### config.mk
export PLATFORM = ihp-sg13g2
export DESIGN_NAME = twos_inc_serial
export DESIGN_NICKNAME = d
export VERILOG_FILES = /design/src/rtl/twos_inc_serial.sv
export SDC_FILE = /design/constraint.sdc
export NUM_CORES = 1
export LEC_CHECK = 0
export BUFFER_PORTS_ARGS = -buffer_cell sg13g2_buf_2
export CAP_MARGIN = 20
export CORE_MARGIN = 20
export CORE_UTILIZATION = 35
export CTS_BUF_LIST = sg13g2_buf_2 sg13g2_buf_4 sg13g2_buf_8
export DETAILED_ROUTE_END_ITERATION = 10
export GPL_TIMING_DRIVEN = 0
export PLACE_DENSITY = 0.62
export SYNTH_ARGS = -nofsm -noshare
export SYNTH_HDL_FRONTEND = slang
export SYNTH_SLANG_ARGS = --single-unit
### constraint.sdc
create_clock -name t_clk -period 1.36 [get_ports t_clk]
set_input_delay 0.272 -clock t_clk [delete_from_list [all_inputs] [get_ports t_clk]]
set_output_delay 0.272 -clock t_clk [all_outputs]
set_load 0.005 [all_outputs]
### src/rtl/twos_inc_serial.sv
// Bit-serial "+1" stage completing two's-complement negation: adds one to the
// one's-complement word LSB-first with a single carry flop, then hands off the result.
module twos_inc_serial #(
    parameter int WIDTH = 12,
    parameter int CNT_W = 4
) (
    input  logic             t_clk,
    input  logic             rst_n,
    input  logic             in_valid,
    output logic             in_ready,
    input  logic [WIDTH-1:0] in_data,
    output logic             out_valid,
    input  logic             out_ready,
    output logic [WIDTH-1:0] out_data,
    output logic             out_ovf,
    output logic             busy
);

    typedef enum logic [1:0] {
        IDLE = 2'd0,
        RUN  = 2'd1,
        DONE = 2'd2
    } state_t;

    localparam logic [CNT_W-1:0] LAST_BIT = CNT_W'(WIDTH - 1);

    state_t           state;
    logic [WIDTH-1:0] sr;
    logic             c;
    logic [CNT_W-1:0] cnt;

    // Half adder for one serial bit: {carry, sum}.
    function automatic logic [1:0] half_add(input logic b, input logic cin);
        half_add = {b & cin, b ^ cin};
    endfunction

    logic [1:0] ha;
    assign ha = half_add(sr[0], c);

    always_ff @(posedge t_clk or negedge rst_n) begin
        if (!rst_n) begin
            state     <= IDLE;
            sr        <= '0;
            c         <= 1'b0;
            cnt       <= '0;
            in_ready  <= 1'b1;
            out_valid <= 1'b0;
            busy      <= 1'b0;
        end else begin
            case (state)
                IDLE: begin
                    if (in_valid) begin
                        sr       <= in_data;
                        c        <= 1'b1;
                        cnt      <= '0;
                        state    <= RUN;
                        in_ready <= 1'b0;
                        busy     <= 1'b1;
                    end
                end
                RUN: begin
                    // Sum bit enters at the top, so after WIDTH shifts sr holds the result in order.
                    sr  <= {ha[0], sr[WIDTH-1:1]};
                    c   <= ha[1];
                    cnt <= cnt + CNT_W'(1);
                    if (cnt == LAST_BIT) begin
                        state     <= DONE;
                        busy      <= 1'b0;
                        out_valid <= 1'b1;
                    end
                end
                DONE: begin
                    // sr and c are deliberately left as-is after the handoff.
                    if (out_ready) begin
                        state     <= IDLE;
                        out_valid <= 1'b0;
                        in_ready  <= 1'b1;
                    end
                end
                default: begin
                    state     <= IDLE;
                    in_ready  <= 1'b1;
                    out_valid <= 1'b0;
                    busy      <= 1'b0;
                end
            endcase
        end
    end

    assign out_data = sr;
    assign out_ovf  = c;

endmodule

==> reports/metrics.cfg, run 1 <==
[run_status]
status = complete, no violations

[pwr]
cellLeakagePower_uw = 0.179
p_per_area_nw_per_um2 = 1090
share_of_total_power_consumed_by_net_switching = 0.276
worst_ir_drop_vdd_mv = 16.7
internal_power_uw = 1860
p_clk_frac = 0.111
total_switching_power_uw = 710
p_comb_frac = 0.316
seq_power_share = 0.573

[die]
floorplan_die_height_um = 114
num_tap_cells = 0
pin_count = 32
floorplan.die_area_um2 = 13100
chipWidth_um = 114
rows = 18
initial_core_util = 0.384
fp.coreArea_um2 = 5030

[placement]
portBuffers = 31
globalplace.congestion = 0.530
detailed_place_hpwl_um = 3310
dpl-instance-area_um2 = 2280

[layout]
number_of_antenna_repair_diodes = 0
area_growth_pct = 22.3
final_net_count = 170
layout_cell_share_with_drive_strength_beyond_1 = 0.292
postLayoutCellArea_um2 = 2360

[clock_network]
numCtsBuffers = 5
post-cts-setup-buffer-count = 0
cts_htree_levels = 2
clkSlewWorstSetupHoldPaths_ns = 0.04
clkLatencyLatePin_ns = 0.19
cts.hold.buffers_added = 0
root_buffer = buf_4
cts_num_sinks = 22
post_cts_resize_count = 0
tritoncts_clock_tree = done
clk_buf_depth = 2

[drt]
post_drt_via_cell_ratio = 6.20
post-route-drc-count = 0
antenna_left = 0
dr_total_vias = 955
initialDrtViolationCount = 56
wirelength_um = 4260
first_pass_iters = 4
detail_route.wl_per_cell_um = 27.7

[synth]
synth.net_count = 123
netlist-cell-type-count = 21
flip_flop_and_latch_count_after_synthesis = 22
netlist_instances = 107
warnings_from_yosys = 1
sequential_fraction_of_the_synthesis_area = 0.558
syn_area_per_cell_um2 = 18.1
netlist_area_um2 = 1930

[setup_path]
crit_required_ns = 1.42
worst_r2r_startpoint = state[1]
worst-r2r-setup-slack_ns = 0.20
setup.worst_path.class = flop to flop
setup_crit_start = state[1]
setup.worst_path.start_class = flop
crit_path_end_kind = flop
critical_path_peak_fanout = 8
timing.critical_path.arrival_ns = 1.23
worstRegToRegCells = 6
endpoint = out_data[10]
worstReg2RegEnd = out_data[10]

[global_routing]
grt_pass1_vias = 1002
global_route.overflow_total = 0
grt_first_pass_wirelength_um = 6570
grt_use_total = 0.0474
grt_max_degree = 9
antenna_found_initial = 0

[timing]
drv_fanout = 0
fin_skew_ns = 0.00278
worst_slew_pin_slew_ns = 0.235
hold_violations = 0
grt_setup_unrepaired = false
totalNegativeSetupSlack_ns = 0
timing.slew.headroom = 0.906
slew_viol_final = 0
layout_min_cycle_time_ns = 1.16
fmax_achieved_ghz = 0.858
post-route-period-util = 0.857
final_setup_viols = 0

[min_path]
holdCritPathClass = input pin to asynchronous set/reset pin

[flow_run]
max_cap_violations = 0

==> worst max-delay path, stage by stage (launching register included) <==
cell and delay (ns):
dfrbpq_1 0.25, buf_8 0.11, buf_1 0.17, buf_2 0.14
buf_1 0.18, a22oi_1 0.13, o21ai_1 0.05
==> through the flow <==
step / hold slack [ns] / power (µW) / instances / utilization / setup WS [ns]
detailed placement: 0.292 / 2310 / 147 / 0.453 / 0.211
finish: 0.272 / 2570 / 154 / 0.470 / 0.195
global route: 0.269 / 2730 / 154 / 0.470 / 0.0829
floorplan: 0.279 / 1950 / 107 / - / 0.654
CTS: 0.270 / 2590 / 154 / 0.470 / 0.193
global placement: 0.290 / 2260 / 138 / 0.440 / 0.466
==> power groups by stage <==
stage | Combinational [µW] | Sequential, µW | Clock (µW)
6_report | 813 | 1470 | 286
2_1_floorplan | 499 | 1450 | 0
3_5_place_dp | 824 | 1480 | 0
4_1_cts | 826 | 1470 | 293
5_1_grt | 904 | 1510 | 316
3_3_place_gp | 787 | 1470 | 0
==> synthesized netlist by cell type <==
| cell type | n | area, µm² |
|---|---|---|
| nand2_1 | 3 | 21.8 |
| a221oi_1 | 1 | 14.5 |
| nand3_1 | 3 | 27.2 |
| xnor2_1 | 1 | 14.5 |
| o21ai_1 | 32 | 290 |
| nand4_1 | 1 | 10.9 |
| nor4_1 | 1 | 10.9 |
| inv_1 | 7 | 38.1 |
| buf_8 | 2 | 47.2 |
| buf_2 | 4 | 36.3 |
| nor2b_2 | 3 | 38.1 |
| a22oi_1 | 15 | 163 |
| and3_1 | 1 | 12.7 |
| or4_1 | 1 | 14.5 |
| nand2b_1 | 2 | 18.1 |
| dfrbpq_1 | 22 | 1080 |
| and2_1 | 1 | 9.07 |
| a21oi_1 | 1 | 9.07 |
| nor2_1 | 2 | 14.5 |
| mux2_1 | 3 | 54.4 |
| or2_1 | 1 | 9.07 |
==> routing by layer <==
metal,vias up,share of wire,GRT usage,wire (µm)
Metal3,6,0.50,0.0823,2120
Metal2,441,0.50,0.110,2120
Metal4,0,0.0068,0,29
Metal5,-,0,0,0
Metal1,508,-,-,-
==> registers in the layout, indices dropped and copies added (netlist names) <==
name	flops
in_ready	1
busy	1
out_valid	1
state	2
out_ovf	1
cnt	4
out_data	12
==> cell families (layout without fill, tap and decap cells) <==
| group | after synthesis | count (layout) | synth area share |
|---|---|---|---|
| AND/OR/NAND/NOR | 19 | 19 | 0.0967 |
| buffers and inverters | 13 | 60 | 0.0629 |
| XOR/XNOR | 1 | 1 | 0.00751 |
| AO/OA/AOI/OAI | 49 | 49 | 0.247 |
| multiplexers | 3 | 3 | 0.0282 |
| flip-flops | 22 | 22 | 0.558 |
==> area by class of cell <==
| class | count | area (µm²) |
|---|---|---|
| clock inverter | 2 | 10.9 |
| timing repair buffer | 40 | 347 |
| inverter | 7 | 38.1 |
| fill | 309 | 2670 |
| clock buffer | 5 | 72.6 |
| buffer | 6 | 83.5 |
| sequential | 22 | 1080 |
| multi-input combinational | 72 | 733 |
==> worst min-delay path by stage <==
stage	from	to	slack, ns	cells after the start
final	rst_n	state[1]	0.27	1
after detailed placement	out_valid	out_valid	0.29	2
after floorplan	in_ready	in_ready	0.28	2
after CTS	rst_n	state[1]	0.27	1
after global placement	out_valid	out_valid	0.29	2
after global routing	rst_n	state[1]	0.27	1
==> cell usage in the layout (no fill, tap or decap) <==
cell,synthesis,layout
a221oi_1,1,1
inv_1,7,9
nand2b_1,2,2
o21ai_1,32,32
buf_1,0,9
nor2b_2,3,3
and3_1,1,1
nand2_1,3,3
xnor2_1,1,1
mux2_1,3,3
a21oi_1,1,1
buf_8,2,2
buf_2,4,35
nand3_1,3,3
dfrbpq_1,22,22
nand4_1,1,1
buf_4,0,5
and2_1,1,1
a22oi_1,15,15
nor2_1,2,2
nor4_1,1,1
or2_1,1,1
or4_1,1,1
Power figures use the tool's default switching activity.
==> run 2, diff against run 1 <==
--- a/config.mk
+++ b/config.mk
@@ -7,12 +7,15 @@
 export LEC_CHECK = 0
 export BUFFER_PORTS_ARGS = -buffer_cell sg13g2_buf_2
 export CAP_MARGIN = 20
+export CELL_PAD_IN_SITES_DETAIL_PLACEMENT = 1
+export CELL_PAD_IN_SITES_GLOBAL_PLACEMENT = 2
 export CORE_MARGIN = 20
 export CORE_UTILIZATION = 35
 export CTS_BUF_LIST = sg13g2_buf_2 sg13g2_buf_4 sg13g2_buf_8
 export DETAILED_ROUTE_END_ITERATION = 10
+export GPL_ROUTABILITY_DRIVEN = 0
 export GPL_TIMING_DRIVEN = 0
-export PLACE_DENSITY = 0.62
+export PLACE_DENSITY = 0.87
 export SYNTH_ARGS = -nofsm -noshare
 export SYNTH_HDL_FRONTEND = slang
 export SYNTH_SLANG_ARGS = --single-unit
==> run 2 against run 1 <==
  * Global-route usage is 0.39 points higher
  * Combinational power increased by 2%
  * Total power grew 0.54%
  * Sequential power hardly changed
  * Cell area increased by 0.31%
  * Sequential share of layout area is 0.14 points lower
  * Non-clock buffer count is 1 higher
  * Flip-flop and latch count is the same
  * Register-to-register slack about the same
  * Critical endpoint is now out_data[9]
  * Largest cell class unchanged
  * Largest power group unchanged
==> reports/metrics.cfg, run 2 (synthesis results as in run 1) <==
[setup_path]
crit_path_end_kind = flop
worstReg2RegEnd = out_data[9]
critical_path.n_buffers_inverters = 4  ; unchanged
critical_path.most_common_cell = buf_1
setup.worst_path.class = flop to flop
max_stage_delay_ns = 0.23  ; -0.02 ns
worst-r2r-setup-slack_ns = 0.20  ; about the same
worst_path_dominant_cell_family = buffers and inverters
setup.worst_path.start_class = flop
timing.critical_path.arrival_ns = 1.22  ; about the same
crit_slowest_cell = dfrbpq_1
endpoint = out_data[9]
crit_path_cell_trace = buf_8 -> buf_1 -> buf_2 -> buf_1 -> a22oi_1 -> o21ai_1
worstSetupPathDepth = 6  ; unchanged
setup_crit_start = state[0]
worst_r2r_startpoint = state[0]
crit_required_ns = 1.42  ; about the same
critical_path_peak_fanout = 8  ; unchanged
worstRegToRegCells = 6  ; unchanged

[global_routing]
global_route.usage.metal3 = 0.0846  ; +0.00227
grt_most_used_layer = Metal2
global_route.overflow_total = 0  ; unchanged
grt_pass1_vias = 1094  ; +9.2%
grt.metal4_usage = 0  ; unchanged
antenna_found_initial = 0  ; unchanged
grt_first_pass_wirelength_um = 7100  ; +8.0%
grt_util_metal2 = 0.125  ; +0.0150
grt_use_total = 0.0513  ; +0.00390
grt_max_degree = 9  ; unchanged

[drt]
antenna_left = 0  ; unchanged
initialDrtViolationCount = 17  ; -70%
post-route-drc-count = 0  ; unchanged
first_pass_iters = 4  ; unchanged
wirelength_um = 4490  ; +5.4%
dr_total_vias = 991  ; +3.8%
post_drt_via_cell_ratio = 6.39  ; +3.1%
detail_route.wl_per_cell_um = 29.0  ; +4.7%

[timing]
grt_setup_unrepaired = false
slew_viol_final = 0  ; unchanged
totalNegativeSetupSlack_ns = 0  ; unchanged
worst_slew_pin_slew_ns = 0.246  ; +0.0107 ns
final_setup_viols = 0  ; unchanged
fin_skew_ns = 0.00468  ; +0.00190 ns
hold_violations = 0  ; unchanged
drv_fanout = 0  ; unchanged
timing.slew.headroom = 0.902  ; -0.00426
fmax_achieved_ghz = 0.863  ; +0.56%
post-route-period-util = 0.852  ; -0.00477
layout_min_cycle_time_ns = 1.16  ; -0.00649 ns

[pwr]
p_comb_frac = 0.320  ; +0.004
internal_power_uw = 1860  ; about the same
report.power.total_uw = 2590  ; +0.54%
share_of_total_power_consumed_by_net_switching = 0.279  ; +0.00368
total_switching_power_uw = 723  ; +1.9%
seq_power_share = 0.569  ; -0.004
p_per_area_nw_per_um2 = 1090  ; +0.23%
worst_ir_drop_vdd_mv = 7.39  ; -56%
cellLeakagePower_uw = 0.166  ; -7.2%
p_clk_frac = 0.111  ; about the same

[die]
floorplan.die_area_um2 = 13100  ; unchanged
floorplan_die_height_um = 114  ; unchanged
chipWidth_um = 114  ; unchanged
pin_count = 32  ; unchanged
fp.coreArea_um2 = 5030  ; unchanged
num_tap_cells = 0  ; unchanged
initial_core_util = 0.384  ; unchanged
rows = 18  ; unchanged

[placement]
detailed_place_hpwl_um = 3530  ; +6.4%
portBuffers = 31  ; unchanged

[layout]
largest_register_ff_count = 12  ; unchanged
layout_cell_share_with_drive_strength_beyond_1 = 0.290  ; -0.00189
final_net_count = 171  ; +0.59%
filler_cell_count = 346  ; +12%
final_common_cell = buf_2
area_growth_pct = 22.6
number_of_antenna_repair_diodes = 0  ; unchanged
layout.cells.most_common_list = buf_2 (35), o21ai_1 (32), dfrbpq_1 (22)

[clock_network]
cts_htree_levels = 2  ; unchanged
cts_num_sinks = 22  ; unchanged
clkLatencyLatePin_ns = 0.19  ; about the same
cts.hold.buffers_added = 0  ; unchanged
numCtsBuffers = 5  ; unchanged
clkSlewWorstSetupHoldPaths_ns = 0.05  ; about the same
post_cts_resize_count = 0  ; unchanged
post-cts-setup-buffer-count = 0  ; unchanged
clk_buf_depth = 2  ; unchanged
tritoncts_clock_tree = done
root_buffer = buf_4

[run_status]
status = complete, no violations

[min_path]
holdCritPathClass = input pin to flop

[flow_run]
max_cap_violations = 0  ; unchanged

## run 2: cell count changes in the layout (fill, tap and decap cells not counted), sizes merged
| cell | delta |
|---|---|
| buf | +1 |
## run 2: through the flow
stage | utilization | hold slack [ns] | instances | setup WS [ns] | cell area, µm²
after floorplan | - | 0.279 | 107 | 0.654 | 1930
after CTS | 0.471 | 0.283 | 155 | 0.192 | 2370
after global placement | 0.440 | 0.292 | 138 | 0.462 | 2210
final | 0.471 | 0.285 | 155 | 0.202 | 2370
after global routing | 0.471 | 0.285 | 155 | 0.0775 | 2370
after detailed placement | 0.455 | 0.292 | 148 | 0.187 | 2290
## run 2: power by group through the flow
stage               Clock (µW)  Sequential [µW]  Combinational, µW
floorplan                    0             1450                499
global placement             0             1480                789
detailed placement           0             1480                843
CTS                        290             1480                844
global route               319             1500                928
finish                     286             1470                829
## run 2: worst min-delay path by stage
stage	from	endpoint	cells after the start	slack, ns
finish	in_data[2]	out_data[2]	3	0.28
global route	in_data[8]	out_data[8]	3	0.29
CTS	in_data[2]	out_data[2]	3	0.28
detailed placement	out_valid	out_valid	2	0.29
global placement	out_valid	out_valid	2	0.29
floorplan	in_ready	in_ready	2	0.28
## run 2: final cells by class
| cell class | count | area (µm²) | area share |
|---|---|---|---|
| flip-flops and latches | 22 | 1080 | 0.455 |
| multi-input cells | 72 | 733 | 0.309 |
| repair buffers | 41 | 354 | 0.149 |
| plain buffers | 6 | 83.5 | 0.0352 |
| clock buffers | 5 | 72.6 | 0.0306 |
| inverters | 7 | 38.1 | 0.0161 |
| clock inverters | 2 | 10.9 | 0.00459 |
## run 2: tightest hold or removal path: cells and delay by family
| family | cells | cell delay (ns) |
|---|---|---|
| buf+inv | 1 | 0.06 |
| compound gates | 2 | 0.11 |
## run 2: routing by layer
metal   vias up  routed length (µm)
Metal1      508                   -
Metal2      473                2400
Metal3       10                2040
Metal4        0                  56
Metal5        -                   0
==> run 3, diff against run 2 <==
--- a/config.mk
+++ b/config.mk
@@ -16,6 +16,7 @@
 export GPL_ROUTABILITY_DRIVEN = 0
 export GPL_TIMING_DRIVEN = 0
 export PLACE_DENSITY = 0.87
+export RECOVER_POWER = 100
 export SYNTH_ARGS = -nofsm -noshare
 export SYNTH_HDL_FRONTEND = slang
 export SYNTH_SLANG_ARGS = --single-unit
==> run 3 against run 2 <==
  * Worst hold slack better by 0.0074 ns
  * Sequential share of layout area up 1.1 points
  * Highest routed layer unchanged
  * Core utilization down 1.1 points
==> reports/metrics.cfg, run 3 (synthesis results as in run 1) <==
[run_status]
status = complete, no violations

[die]
fp.coreArea_um2 = 5030  ; unchanged
chipWidth_um = 114  ; unchanged
floorplan.die_area_um2 = 13100  ; unchanged
floorplan_die_height_um = 114  ; unchanged
initial_core_util = 0.384  ; unchanged
pin_count = 32  ; unchanged
rows = 18  ; unchanged
num_tap_cells = 0  ; unchanged

[drt]
first_pass_iters = 6  ; +2
detail_route.wirelength.metal2_um = 2390  ; -0.38%
antenna_left = 0  ; unchanged
initialDrtViolationCount = 22  ; +5
detail_route.wl_per_cell_um = 29.1  ; +0.24%
post_drt_via_cell_ratio = 6.45  ; +0.81%
metal4_wirelength_um = 40  ; -29%
post-route-drc-count = 0  ; unchanged
wirelength_um = 4510  ; +0.24%
wl_metal3_um = 2080  ; +1.8%
dr_total_vias = 999  ; +0.81%

[global_routing]
antenna_found_initial = 0  ; unchanged
grt_max_degree = 9  ; unchanged
grt_use_total = 0.0513  ; unchanged
global_route.overflow_total = 0  ; unchanged
grt_pass1_vias = 1094  ; unchanged
grt_first_pass_wirelength_um = 7100  ; unchanged

[layout]
postLayoutCellArea_um2 = 2320  ; -2.3%
layout_cell_share_with_drive_strength_beyond_1 = 0.155  ; -0.135
number_of_antenna_repair_diodes = 0  ; unchanged
postLayoutCoreUtil = 0.460  ; -0.0108
final_common_cell = o21ai_1
final_net_count = 171  ; unchanged
layout.cells.most_common_list = o21ai_1 (32), buf_1 (30), dfrbpq_1 (22)
largest_register_ff_count = 12  ; unchanged
area_growth_pct = 19.8
filler_cell_count = 358  ; +3.5%

[setup_path]
worstRegToRegCells = 6  ; unchanged
worst_r2r_startpoint = state[0]
crit_slowest_cell = dfrbpq_1
critical_path.most_common_cell = buf_1
setup.worst_path.start_class = flop
timing.critical_path.arrival_ns = 1.24  ; +0.02 ns
crit_path_end_kind = flop
critical_path.n_buffers_inverters = 4  ; unchanged
setup.worst_path.class = flop to flop
worst-r2r-setup-slack_ns = 0.18  ; -0.02 ns
crit_path_cell_trace = buf_8 -> buf_1 -> buf_1 -> buf_1 -> a22oi_1 -> o21ai_1
critical_path_peak_fanout = 8  ; unchanged
crit_required_ns = 1.42  ; about the same
worst_path_dominant_cell_family = buffers and inverters
worstReg2RegEnd = out_data[9]
max_stage_delay_ns = 0.23  ; about the same

[timing]
grt_setup_unrepaired = false
worst_slew_pin_slew_ns = 0.269  ; +0.0226 ns
layout_min_cycle_time_ns = 1.18  ; +0.0184 ns
totalNegativeSetupSlack_ns = 0  ; unchanged
timing.slew.headroom = 0.893  ; -0.00903
post-route-period-util = 0.865  ; +0.0135
fmax_achieved_ghz = 0.850  ; -1.6%
whs_ns = 0.292  ; +0.00744 ns
fin_skew_ns = 0.00387  ; -0.000810 ns
hold_violations = 0  ; unchanged
drv_fanout = 0  ; unchanged
slew_viol_final = 0  ; unchanged
final_setup_viols = 0  ; unchanged

[pwr]
seq_power_share = 0.583  ; +0.014
share_of_total_power_consumed_by_net_switching = 0.284  ; +0.00461
total_switching_power_uw = 716  ; -0.90%
p_comb_frac = 0.304  ; -0.016
report.power.total_uw = 2520  ; -2.5%
p_per_area_nw_per_um2 = 1090  ; -0.21%
p_clk_frac = 0.112  ; about the same
cellLeakagePower_uw = 0.166  ; +0.33%
internal_power_uw = 1810  ; -3.1%
worst_ir_drop_vdd_mv = 7.88  ; +6.6%

[clock_network]
clkSlewWorstSetupHoldPaths_ns = 0.04  ; about the same
cts_htree_levels = 2  ; unchanged
clkLatencyLatePin_ns = 0.19  ; about the same
numCtsBuffers = 5  ; unchanged
post_cts_resize_count = 0  ; unchanged
post-cts-setup-buffer-count = 0  ; unchanged
cts_num_sinks = 22  ; unchanged
clk_buf_depth = 2  ; unchanged
root_buffer = buf_4
cts.hold.buffers_added = 0  ; unchanged
tritoncts_clock_tree = done

[placement]
dpl-instance-area_um2 = 2290  ; unchanged
detailed_place_hpwl_um = 3530  ; unchanged
portBuffers = 31  ; unchanged

[min_path]
endpoint_with_the_worst_hold_slack = out_data[2]
timing.hold.worst_path_depth = 3  ; unchanged
hold_start = in_data[2]
holdCritPathClass = input pin to flop

[flow_run]
max_cap_violations = 0  ; unchanged

-- run 3: cell types whose count changed in the layout (fill, tap and decap cells not counted) --
cell,previous run,this run
buf_2,35,16
buf_8,2,1
buf_1,10,30
nor2b_2,3,2
nor2b_1,0,1
-- run 3: stage by stage --
stage	setup WS, ns	cells
3_5_place_dp	0.187	148
6_report	0.183	155
3_3_place_gp	0.462	138
4_1_cts	0.192	155
5_1_grt	0.0541	155
2_1_floorplan	0.654	107
-- run 3: power by group through the flow --
stage / Combinational (µW) / Clock, µW / Sequential, µW
after floorplan: 499 / 0 / 1450
after global placement: 789 / 0 / 1480
after detailed placement: 843 / 0 / 1480
after CTS: 844 / 290 / 1480
after global routing: 871 / 319 / 1500
final: 768 / 284 / 1470
-- run 3: worst max path at each step --
stage,from,end,slack (ns),cells after the start
after floorplan,state[1],state[1],0.65,4
after global placement,in_valid,out_data[3],0.46,4
after detailed placement,state[0],out_data[9],0.19,6
after CTS,state[0],out_data[9],0.19,6
after global routing,state[0],out_data[9],0.05,6
final,state[0],out_data[9],0.18,6
-- run 3: per-layer routing --
metal,share of wire,track usage,up-vias
Metal4,0.0089,0,0
Metal5,0,0,-
Metal3,0.46,0.0846,10
Metal2,0.53,0.125,479
Metal1,-,-,510
-- run 3: tightest hold or removal path: stages --
cell     delay (ns)
buf_2          0.06
a22oi_1        0.06
o21ai_1        0.06
-- run 3: layout make-up --
| cell class | instances | area, µm² | area share |
|---|---|---|---|
| sequential | 22 | 1080 | 0.466 |
| multi-input combinational | 72 | 729 | 0.315 |
| timing repair buffer | 41 | 325 | 0.140 |
| clock buffer | 5 | 72.6 | 0.0313 |
| buffer | 6 | 61.7 | 0.0266 |
| inverter | 7 | 38.1 | 0.0165 |
| clock inverter | 2 | 10.9 | 0.00470 |
